File: config.mk
export PLATFORM = ihp-sg13g2
export DESIGN_NAME = instruction_fetch_flat
export DESIGN_NICKNAME = d
export VERILOG_FILES = /design/src/rtl/instruction_fetch_if.sv /design/src/rtl/instruction_fetch.sv /design/src/flat_wrapper.sv
export SDC_FILE = /design/constraint.sdc
export NUM_CORES = 1
export LEC_CHECK = 0
export BUFFER_PORTS_ARGS = -buffer_cell sg13g2_buf_4
export CAP_MARGIN = 30
export CORE_ASPECT_RATIO = 1.1
export CORE_MARGIN = 25
export CORE_UTILIZATION = 25
export DETAILED_ROUTE_END_ITERATION = 12
export PLACE_DENSITY = 0.54
export SLEW_MARGIN = 20
export SYNTH_ARGS = -nofsm -noshare
export SYNTH_HDL_FRONTEND = slang
export SYNTH_SLANG_ARGS = --single-unit
File: constraint.sdc
create_clock -name i_clk -period 1.05 [get_ports i_clk]
set_input_delay 0.0525 -clock i_clk [delete_from_list [all_inputs] [get_ports i_clk]]
set_output_delay 0.0525 -clock i_clk [all_outputs]
set_load 0.02 [all_outputs]
File: src/rtl/instruction_fetch_if.sv
// instruction_fetch_if: bundles the instruction-memory bus and the decode
// handshake of the fetch stage.
//   imem_addr / imem_read_en -> memory wrapper, imem_data <- wrapper (same cycle)
//   out_valid / out_instr / out_pc -> decode, out_ready <- decode
// master = fetch stage, slave = memory wrapper + decode side.
interface instruction_fetch_if #(
  parameter int AW        = 8,
  parameter int MEM_WIDTH = 32
);
  logic [AW-1:0]        imem_addr;
  logic                 imem_read_en;
  logic [MEM_WIDTH-1:0] imem_data;
  logic                 out_valid;
  logic                 out_ready;
  logic [MEM_WIDTH-1:0] out_instr;
  logic [AW-1:0]        out_pc;

  modport master (
    output imem_addr, imem_read_en, out_valid, out_instr, out_pc,
    input  imem_data, out_ready
  );

  modport slave (
    input  imem_addr, imem_read_en, out_valid, out_instr, out_pc,
    output imem_data, out_ready
  );
endinterface

File: src/rtl/instruction_fetch.sv
// instruction_fetch: PC register driving a same-cycle instruction memory,
// feeding an in-order FIFO of {pc, instr} toward decode.
//   i_clk         clock, rising edge
//   i_reset_n     synchronous active-low reset
//   i_fetch_en    1 = fetch allowed; 0 = PC frozen, FIFO still drains
//   i_redirect    branch/jump taken: flush FIFO, load i_redirect_pc
//   i_redirect_pc redirect target word address
//   bus           instruction_fetch_if.master (imem bus + decode handshake)
module instruction_fetch #(
  parameter int MEM_WIDTH  = 32,
  parameter int MEM_SIZE   = 256,
  parameter int FIFO_DEPTH = 2,
  parameter int RESET_PC   = 0,
  localparam int AW        = $clog2(MEM_SIZE)
) (
  input  logic          i_clk,
  input  logic          i_reset_n,
  input  logic          i_fetch_en,
  input  logic          i_redirect,
  input  logic [AW-1:0] i_redirect_pc,
  instruction_fetch_if.master bus
);
  localparam int PW = $clog2(FIFO_DEPTH);
  localparam int CW = $clog2(FIFO_DEPTH + 1);

  typedef struct packed {
    logic [AW-1:0]        pc;
    logic [MEM_WIDTH-1:0] instr;
  } entry_t;

  entry_t        r_buf [FIFO_DEPTH];
  logic [AW-1:0] r_pc;
  logic [PW-1:0] r_rd, r_wr;
  logic [CW-1:0] r_cnt;

  logic          w_valid, w_full, w_pop, w_push;
  logic [AW-1:0] w_pc_nxt;
  entry_t        w_head;

  assign w_valid = (r_cnt != '0);
  assign w_full  = (r_cnt == CW'(FIFO_DEPTH));
  // Redirect kills both sides: the head seen this cycle is discarded, not consumed.
  assign w_pop   = w_valid & bus.out_ready & ~i_redirect;
  // A full FIFO still accepts a push when the head leaves in the same cycle.
  assign w_push  = i_fetch_en & ~i_redirect & (~w_full | w_pop);
  // Explicit wrap so non-power-of-two memory depths also roll over to 0.
  assign w_pc_nxt = (r_pc == AW'(MEM_SIZE - 1)) ? '0 : r_pc + 1'b1;

  always_ff @(posedge i_clk) begin
    if (!i_reset_n) begin
      r_pc  <= AW'(RESET_PC);
      r_rd  <= '0;
      r_wr  <= '0;
      r_cnt <= '0;
    end else if (i_redirect) begin
      r_pc  <= i_redirect_pc;
      r_rd  <= '0;
      r_wr  <= '0;
      r_cnt <= '0;
    end else begin
      if (w_push) begin
        r_pc <= w_pc_nxt;
        r_wr <= r_wr + 1'b1;
      end
      if (w_pop) r_rd <= r_rd + 1'b1;
      r_cnt <= r_cnt + CW'(w_push) - CW'(w_pop);
    end
  end

  // Storage needs no reset: outputs are masked while the FIFO is empty.
  always_ff @(posedge i_clk) begin
    if (i_reset_n && w_push) r_buf[r_wr] <= '{pc: r_pc, instr: bus.imem_data};
  end

  assign w_head           = r_buf[r_rd];
  assign bus.imem_addr    = r_pc;
  assign bus.imem_read_en = w_push;
  assign bus.out_valid    = w_valid;
  assign bus.out_instr    = w_valid ? w_head.instr : '0;
  assign bus.out_pc       = w_valid ? w_head.pc    : '0;
endmodule

File: src/flat_wrapper.sv
// flat-port wrapper written by rule: the top's interface ports become plain ports
module instruction_fetch_flat 
#(
  parameter int MEM_WIDTH  = 32,
  parameter int MEM_SIZE   = 256,
  parameter int FIFO_DEPTH = 2,
  parameter int RESET_PC   = 0,
  localparam int AW        = $clog2(MEM_SIZE)
)
  (i_clk, i_reset_n, i_fetch_en, i_redirect, i_redirect_pc, bus_imem_addr, bus_imem_read_en, bus_out_valid, bus_out_instr, bus_out_pc, bus_imem_data, bus_out_ready);
  instruction_fetch_if #(.AW(8), .MEM_WIDTH(MEM_WIDTH)) bus_i ();
  input  logic i_clk;
  input  logic i_reset_n;
  input  logic i_fetch_en;
  input  logic i_redirect;
  input  logic [AW-1:0] i_redirect_pc;
  output wire logic [$bits(bus_i.imem_addr)-1:0] bus_imem_addr;
  output wire logic [$bits(bus_i.imem_read_en)-1:0] bus_imem_read_en;
  output wire logic [$bits(bus_i.out_valid)-1:0] bus_out_valid;
  output wire logic [$bits(bus_i.out_instr)-1:0] bus_out_instr;
  output wire logic [$bits(bus_i.out_pc)-1:0] bus_out_pc;
  input wire logic [$bits(bus_i.imem_data)-1:0] bus_imem_data;
  input wire logic [$bits(bus_i.out_ready)-1:0] bus_out_ready;
  assign bus_imem_addr = bus_i.imem_addr;
  assign bus_imem_read_en = bus_i.imem_read_en;
  assign bus_out_valid = bus_i.out_valid;
  assign bus_out_instr = bus_i.out_instr;
  assign bus_out_pc = bus_i.out_pc;
  assign bus_i.imem_data = bus_imem_data;
  assign bus_i.out_ready = bus_out_ready;
  instruction_fetch #(.MEM_WIDTH(MEM_WIDTH), .MEM_SIZE(MEM_SIZE), .FIFO_DEPTH(FIFO_DEPTH), .RESET_PC(RESET_PC)) u_core (.i_clk(i_clk), .i_reset_n(i_reset_n), .i_fetch_en(i_fetch_en), .i_redirect(i_redirect), .i_redirect_pc(i_redirect_pc), .bus(bus_i));
endmodule
==> impl_metrics.json, run 1 <==
{
  "vdd_drop_max_uv": 6890,
  "synth_top_area_share_pct": 54.7,
  "drv_fanout": 1,
  "gr-total-overflow": 0,
  "coreArea_um2": 32700,
  "setup_viol": 109,
  "grt_setup_unrepaired": "yes",
  "fin_total_pwr_uw": 10500,
  "final_antenna_net_count": 0,
  "fin_ws_ns": -0.0464,
  "cp-start-kind": "flip-flop",
  "synthTopCellsByArea": "dfrbpq_1 (55%), mux2_1 (18%), a21oi_1 (5.0%), nand2b_1 (4.7%), nand2_1 (4.0%)",
  "clk_path_buf_depth": 2,
  "fin_crit_ns": 1.10,
  "ys_warn_count": 1,
  "cts_buffers": 17,
  "yosys.area.top_type": "dfrbpq_1",
  "p_per_area_nw_per_um2": 778,
  "tightestPinTransition_ns": 0.201,
  "setup.worst_path.class": "flip-flop to primary output",
  "grt_antenna_before_repair": 0,
  "dpl-instance-area_um2": 10500,
  "row_count": 50,
  "design_area_um2": 13500,
  "synth_comb_area_leader": "multiplexers",
  "mostFrequentLayoutCell": "tiehi",
  "vias": 3481,
  "port_buffers": 94,
  "yosys.area_share.xor_xnor_pct": 1.05,
  "synth_cells": 413,
  "cts-htree-levels": 4,
  "synth-compound-area-share_pct": 6.27,
  "taps": 0,
  "most-common-layout-cells": "tiehi (93), dfrbpq_1 (90), mux2_1 (82)",
  "synth_area_per_cell_um2": 20.2,
  "cts_tree": "built",
  "drv_cap": 0,
  "required_ns": 1.00,
  "path_max_fanout": 8,
  "initial_utilization_pct": 25.4,
  "p_leak_uw": 1.34,
  "nFillCells": 1936,
  "clkPwrFrac_pct": 32.0,
  "die-width_um": 224,
  "first_pass_iters": 4,
  "ys_ff_latch": 93,
  "netlist_area_um2": 8330,
  "avgViaCountPerCell": 4.95,
  "hpwl_um": 13200,
  "register_area_um2": 4560,
  "synthSimpleGateAreaFrac_pct": 14.2,
  "maxSlewViolCount": 0,
  "ctsRootBufferMaster": "buf_8",
  "drt-initial-drc-count": 124,
  "outcome": "complete, but fails checks",
  "grt_max_degree": 17,
  "wirelength_um": 17600,
  "clkTransAtPathRegs_ns": 0.03,
  "drc": 0,
  "gr-usage-all-layers_pct": 4.45,
  "seq_power_share_pct": 55.6,
  "gp_congestion": 0.518,
  "fin_crit_sh_pct": 104,
  "finalHoldViolCount": 0,
  "avgRoutedWirePerCell_um": 25.0,
  "grt_pass1_vias": 4007,
  "max_freq_mhz": 912,
  "cts.sinks": 93,
  "synth_cell_types": 30,
  "design.die.area_um2": 54100,
  "hp-class": "input pin to flip-flop",
  "grt_pass1_wl_um": 27300,
  "insertion_delay_ns": 0.30,
  "nets": 747,
  "drive_gt1_share_pct": 31.2,
  "endpoint_kind": "primary output",
  "diodes": 0,
  "areaGrowthSynthToFinish_pct": 62.6,
  "ys_seq_area_share_pct": 54.7,
  "ios": 95,
  "arrival_ns": 1.04,
  "chipHeight_um": 241,
  "max-slew-margin-rel_pct": 92.0,
  "sw_frac_of_total_pct": 17.0,
  "synthMuxAreaShare_pct": 17.9,
  "multi_input_area_um2": 3520,
  "switchingPower_uw": 1790,
  "power_frac_comb_pct": 12.4,
  "p_int_uw": 8750,
  "violations": "max-fanout violations, negative setup slack",
  "clock_skew_ns": 0.00506
}
-- power groups by stage --
| stage | Clock, uW | Sequential, uW | Combinational (uW) |
|---|---|---|---|
| floorplan | 0 | 5830 | 664 |
| global placement | 0 | 5890 | 980 |
| detailed placement | 0 | 5900 | 999 |
| CTS | 3470 | 5860 | 1250 |
| global route | 3600 | 5920 | 1440 |
| finish | 3370 | 5860 | 1310 |
-- cells in the mapped netlist, drive strengths merged --
cell type	number
a21o	1
a21oi	46
a22oi	1
and2	2
and3	2
and4	3
buf	36
dfrbpq	93
inv	3
mux2	82
nand2	47
nand2b	44
nand3	12
nand3b	1
nand4	5
nor2	10
nor2b	2
nor3	2
o21ai	9
or2	3
or4	2
tiehi	1
xnor2	1
xor2	5
-- state kept, by name (all words and copies together), names as in the netlist, named ones only --
name                  cells
u_core.r_buf             80
u_core.r_wr               1
u_core.bus.imem_addr      8
u_core.r_rd               1
u_core.r_cnt              2
-- critical path, cell delays in order (launching register included) --
cell	delay, ns
dfrbpq_2	0.24
buf_16	0.11
buf_16	0.07
nand2b_1	0.10
a21oi_2	0.11
buf_8	0.11
-- per-layer routing --
metal	wire (um)	global-route usage (%)	vias to the layer above
Metal1	-	-	1966
Metal5	0	0	-
Metal3	7860	7.37	30
Metal4	237	0	0
Metal2	9480	10.8	1485
-- per-stage QoR --
| step | setup TNS [ns] | cells | setup WS [ns] | utilization [%] | hold WS [ns] |
|---|---|---|---|---|---|
| 2_1_floorplan | -5.11 | 505 | -0.0752 | - | 0.166 |
| 3_3_place_gp | -0.138 | 619 | -0.0195 | 32.2 | 0.252 |
| 3_5_place_dp | -1.51 | 619 | -0.0570 | 32.2 | 0.253 |
| 4_1_cts | -5.07 | 699 | -0.0902 | 39.6 | 0.00916 |
| 5_1_grt | -12.05 | 703 | -0.133 | 41.4 | 0.0268 |
| 6_report | -2.39 | 703 | -0.0464 | 41.4 | 0.0332 |
-- path summary, 6_finish.rpt --
path	depth (start not counted)	slack [ns]	startpoint	endpoint
min	3	0.03	i_redirect	u_core.bus.imem_addr[0]
max	5	-0.05	flip-flop	bus_out_pc[0]
max reg2reg	6	-0.04	u_core.r_cnt[0]	u_core.r_buf[1][19]
min reg2reg	1	0.32	u_core.r_buf[1][4]	u_core.r_buf[1][4]
-- timing repair --
item | in CTS | in global routing
pin swaps | 25 | 17
hold endpoints to repair | 72 | 0
gates resized for setup | 109 | 62
setup buffers | 18 | 4
endpoints found under the setup margin | 101 | 122
hold buffers | 42 | 0
-- logic make-up after synthesis --
| family | Yosys count |
|---|---|
| xor gates and xnor gates | 6 |
| and+or+nand+nor | 135 |
| muxes | 82 |
| AOI/OAI and AO/OA | 57 |
| buffers and inverters | 39 |
| DFF | 93 |
| other | 1 |
-- layout make-up --
class / instances / share of cell area [%]
Timing Repair Buffer: 214 / 29.6
Clock buffer: 17 / 5.53
Clock inverter: 3 / 0.121
Inverter: 3 / 0.161
Tie cell: 93 / 4.98
Multi-Input combinational cell: 280 / 26.0
Sequential cell: 93 / 33.7
(Power assumes the default switching activity.)
==> run 2, diff against run 1 <==
--- a/config.mk
+++ b/config.mk
@@ -11,7 +11,6 @@
 export CORE_MARGIN = 25
 export CORE_UTILIZATION = 25
 export DETAILED_ROUTE_END_ITERATION = 12
-export PLACE_DENSITY = 0.54
 export SLEW_MARGIN = 20
 export SYNTH_ARGS = -nofsm -noshare
 export SYNTH_HDL_FRONTEND = slang
==> impl_metrics.json, run 2 (synthesis gave the netlist of run 1 again) <==
{
  "outcome": "complete, but fails checks",
  "violations": "max-fanout violations, negative setup slack",
  "vias": 3468,
  "diodes": 0,
  "use_metal3_pct": 6.75,
  "insertion_delay_ns": 0.30,
  "max-slew-margin-rel_pct": 92.9,
  "cts_tree": "built",
  "gp_congestion": 0.490,
  "row_count": 50,
  "grt_antenna_before_repair": 0,
  "ios": 95,
  "largest_register_ffs": 80,
  "drc": 0,
  "endpoint_kind": "primary output",
  "clock_skew_ns": 0.00358,
  "cp_cell_sequence": "buf_8 -> nor2_2 -> buf_8 -> buf_16 -> buf_1 -> a21oi_1 -> buf_4",
  "slowest_stage": "dfrbpq_2",
  "path_max_fanout": 8,
  "clkTransAtPathRegs_ns": 0.03,
  "drv_fanout": 1,
  "final_antenna_net_count": 0,
  "vdd_drop_max_uv": 8430,
  "grt_setup_unrepaired": "yes",
  "hp-class": "input pin to flip-flop",
  "place_ws_ns": -0.0275,
  "critPathMaxStageDelay_ns": 0.20,
  "setup_tns_ns": -1.77,
  "gr-total-overflow": 0,
  "coreArea_um2": 32700,
  "drive_gt1_share_pct": 27.4,
  "cts-htree-levels": 4,
  "tightestPinTransition_ns": 0.178,
  "fin_crit_ns": 1.12,
  "dp_cells": 618,
  "initial_utilization_pct": 25.4,
  "grt_max_degree": 17,
  "wirelength_um": 17200,
  "chipHeight_um": 241,
  "gr-usage-all-layers_pct": 4.31,
  "max_freq_mhz": 893,
  "grt_pass1_wl_um": 25900,
  "clk_path_buf_depth": 2,
  "drt-initial-drc-count": 144,
  "p_leak_uw": 1.36,
  "setup.worst_path.class": "flip-flop to primary output",
  "busiest_layer": "Metal2",
  "cts_buffers": 17,
  "p_per_area_nw_per_um2": 808,
  "mostFrequentLayoutCell": "tiehi",
  "avgViaCountPerCell": 4.97,
  "design.die.area_um2": 54100,
  "hpwl_um": 12900,
  "first_pass_iters": 4,
  "setup_viol": 80,
  "cp-start-kind": "flip-flop",
  "cp_top_family": "buffers and inverters",
  "nFillCells": 1975,
  "gr-usage-metal4_pct": 0,
  "layout.cells.non_filler": 698,
  "crit_path_frequent_cell": "buf_8",
  "largest_register": "u_core.r_buf",
  "metal2_usage_pct": 11.0,
  "ctsRootBufferMaster": "buf_8",
  "port_buffers": 94,
  "drv_cap": 0,
  "areaGrowthSynthToFinish_pct": 55.4,
  "avgRoutedWirePerCell_um": 24.6,
  "cts.sinks": 93,
  "maxSlewViolCount": 0,
  "die-width_um": 224,
  "taps": 0,
  "fin_crit_sh_pct": 107,
  "grt_pass1_vias": 3797,
  "finalHoldViolCount": 0,
  "fin_ws_ns": -0.0700,
  "cp_num_buf_inv": 5,
  "required_ns": 1.00,
  "nets": 742,
  "most-common-layout-cells": "tiehi (93), dfrbpq_1 (90), buf_4 (87)",
  "arrival_ns": 1.07
}
-- run 2: cell types whose count changed in the layout (fill, tap and decap cells not counted), sizes merged --
cell,previous run,this run
buf,189,184
-- run 2: worst reg2reg max path, stage delays in order (launching register included) --
cell and delay (ns):
dfrbpq_2 0.19, nand2b_2 0.10, o21ai_1 0.15, or2_1 0.16, buf_8 0.13, buf_16 0.09, mux2_1 0.15
-- run 2: per-stage QoR --
step	hold WS, ns	utilization (%)	total power (uW)	area [um^2]
floorplan	0.166	-	6490	9100
global placement	0.231	32.3	6890	10600
detailed placement	0.231	32.3	6910	10600
CTS	0.0127	38.5	10500	12600
global route	0.0240	39.6	10900	13000
finish	0.0446	39.6	10500	13000
-- run 2: worst paths after layout --
check | start | to | slack [ns] | cells after the start
worst max-delay path | u_core.r_cnt[1] | bus_out_instr[28] | -0.07 | 7
worst min-delay path | i_redirect | u_core.bus.imem_addr[0] | 0.04 | 3
worst min register to register | u_core.r_buf[1][23] | u_core.r_buf[1][23] | 0.31 | 1
worst max register to register | u_core.r_cnt[0] | u_core.r_buf[1][34] | -0.04 | 6
-- run 2: per-layer routing --
metal   part of all wire, %  up-vias  wire (um)
Metal4                 0.34        0         59
Metal1                    -     1960          -
Metal2                   58     1492       9970
Metal3                   42       16       7130
Metal5                    0        -          0
-- run 2: layout make-up --
| class | instances | area [um^2] | area share (%) |
|---|---|---|---|
| flip-flops and latches | 93 | 4560 | 35.2 |
| repair buffers | 209 | 3510 | 27.1 |
| multi-input cells | 280 | 3420 | 26.4 |
| clock buffers | 17 | 749 | 5.79 |
| tie cells | 93 | 675 | 5.21 |
| clock inverters | 3 | 16.3 | 0.126 |
| inverters | 3 | 16.3 | 0.126 |
-- run 2: repair_timing --
| item | 4_1_cts | 5_1_grt |
|---|---|---|
| setup endpoints to repair | 92 | 127 |
| hold buffers | 42 | 0 |
| setup buffers | 14 | 6 |
| endpoints found under the hold margin | 72 | 0 |
| pin swaps | 4 | 8 |
| resized for setup | 59 | 38 |
-- run 2: report_power, final --
part / total (uW) / internal [uW] / switching [uW]
registers: 5860 / 5630 / 231
logic: 1220 / 776 / 448
clock network: 3390 / 2290 / 1100
total: 10500 / 8700 / 1770
==> run 3, diff against run 2 <==
--- a/config.mk
+++ b/config.mk
@@ -11,6 +11,7 @@
 export CORE_MARGIN = 25
 export CORE_UTILIZATION = 25
 export DETAILED_ROUTE_END_ITERATION = 12
+export PLACE_DENSITY_LB_ADDON = 0.2
 export SLEW_MARGIN = 20
 export SYNTH_ARGS = -nofsm -noshare
 export SYNTH_HDL_FRONTEND = slang
==> impl_metrics.json, run 3 (synthesis gave the netlist of run 1 again) <==
{
  "endpoint_kind": "flip-flop",
  "gr-usage-all-layers_pct": 4.44,
  "most-common-layout-cells": "tiehi (93), dfrbpq_1 (90), mux2_1 (82)",
  "cts_tree": "built",
  "sw_frac_of_total_pct": 16.9,
  "fin_crit_sh_pct": 110,
  "largest_register_ffs": 80,
  "areaGrowthSynthToFinish_pct": 63.6,
  "nets": 752,
  "grt_setup_unrepaired": "yes",
  "dpl-instance-area_um2": 10600,
  "gp_congestion": 0.502,
  "setup_viol": 119,
  "switchingPower_uw": 1780,
  "vias": 3511,
  "drc": 0,
  "seq_power_share_pct": 55.7,
  "p_int_uw": 8760,
  "ctsRootBufferMaster": "buf_8",
  "fin_util_pct": 41.6,
  "cts_buffers": 17,
  "clkPwrFrac_pct": 31.8,
  "setup.worst_path.class": "flip-flop to flip-flop",
  "gr-total-overflow": 0,
  "drv_cap": 0,
  "vdd_drop_max_uv": 12900,
  "first_pass_iters": 4,
  "design.die.area_um2": 54100,
  "clk_path_buf_depth": 2,
  "row_count": 50,
  "min_path_cells": 4,
  "drive_gt1_share_pct": 30.6,
  "chipHeight_um": 241,
  "mostFrequentLayoutCell": "tiehi",
  "final_antenna_net_count": 0,
  "insertion_delay_ns": 0.30,
  "grt_max_degree": 17,
  "drv_fanout": 1,
  "cp-start-kind": "flip-flop",
  "maxSlewViolCount": 0,
  "tightestPinTransition_ns": 0.174,
  "fin_crit_ns": 1.16,
  "required_ns": 1.23,
  "nFillCells": 1962,
  "avgRoutedWirePerCell_um": 24.9,
  "grt_pass1_wl_um": 27000,
  "setup_tns_ns": -6.68,
  "drt-initial-drc-count": 109,
  "hpwl_um": 13600,
  "avgViaCountPerCell": 4.96,
  "largest_register": "u_core.r_buf",
  "fin_ws_ns": -0.110,
  "wirelength_um": 17700,
  "finalHoldViolCount": 0,
  "design_area_um2": 13600,
  "max-slew-margin-rel_pct": 93.1,
  "grt_pass1_vias": 3920,
  "ios": 95,
  "cts.sinks": 93,
  "p_per_area_nw_per_um2": 773,
  "coreArea_um2": 32700,
  "arrival_ns": 1.34,
  "clkTransAtPathRegs_ns": 0.03,
  "power_frac_comb_pct": 12.5,
  "diodes": 0,
  "clock_skew_ns": 0.00424,
  "max_freq_mhz": 862,
  "grt_antenna_before_repair": 0,
  "fin_total_pwr_uw": 10500,
  "die-width_um": 224,
  "initial_utilization_pct": 25.4,
  "place_ws_ns": -0.0965,
  "taps": 0,
  "outcome": "complete, but fails checks",
  "violations": "max-fanout violations, negative setup slack",
  "p_leak_uw": 1.33,
  "hp-class": "input pin to flip-flop",
  "path_max_fanout": 6,
  "port_buffers": 94,
  "cts-htree-levels": 4,
  "reg2reg_depth": 8
}
==> run 3: changes by cell type in the layout (fill, tap and decap cells not counted), sizes merged <==
cell and delta:
dlygate4sd3 -1, buf +11
==> run 3: worst max-delay path, cell delays in order, from the launching register on <==
cell	delay [ns]
dfrbpq_2	0.19
buf_2	0.07
nand2b_2	0.03
o21ai_1	0.09
buf_2	0.11
nor3_2	0.14
buf_8	0.15
buf_1	0.09
mux2_1	0.16
==> run 3: layout make-up <==
cell class | count | area (um^2) | area share (%)
Timing Repair Buffer | 219 | 4100 | 30.1
Tie cell | 93 | 675 | 4.95
Multi-Input combinational cell | 280 | 3510 | 25.7
Clock buffer | 17 | 749 | 5.50
Inverter | 3 | 16.3 | 0.120
Sequential cell | 93 | 4560 | 33.5
Clock inverter | 3 | 16.3 | 0.120
==> run 3: metrics by stage <==
stage | std cells | hold slack [ns]
finish | 708 | 0.0652
global route | 708 | 0.0567
CTS | 690 | 0.0449
detailed placement | 620 | 0.248
global placement | 619 | 0.248
floorplan | 505 | 0.166
==> run 3: power by group through the flow <==
| stage | Clock (uW) | Combinational [uW] | Sequential (uW) |
|---|---|---|---|
| after CTS | 3460 | 1250 | 5870 |
| final | 3350 | 1320 | 5870 |
| after global routing | 3610 | 1430 | 5930 |
| after floorplan | 0 | 664 | 5830 |
| after global placement | 0 | 992 | 5900 |
| after detailed placement | 0 | 1010 | 5910 |
==> run 3: path summary, 6_finish.rpt <==
path	slack [ns]	from	endpoint
setup reg to reg	-0.11	u_core.r_cnt[1]	u_core.r_buf[0][8]
setup / recovery	-0.11	u_core.r_cnt[1]	u_core.r_buf[0][8]
hold reg to reg	0.32	u_core.r_buf[1][36]	u_core.r_buf[1][36]
hold / removal	0.07	i_reset_n	u_core.bus.imem_addr[7]
==> run 3: what timing repair did <==
item                                    4_1_cts  5_1_grt
endpoints found under the setup margin       77      127
setup buffers                                 9       20
cloned                                        0        0
pin swaps                                    26       15
hold buffers                                 41        0
hold endpoints to repair                     72        0
resized for setup                           117       45
==> run 3: layer usage <==
layer	vias up	global-route usage (%)	wire length (um)
Metal3	8	7.20	7560
Metal1	1984	-	-
Metal2	1519	11.0	10100
Metal4	0	0	18
Metal5	-	0	0
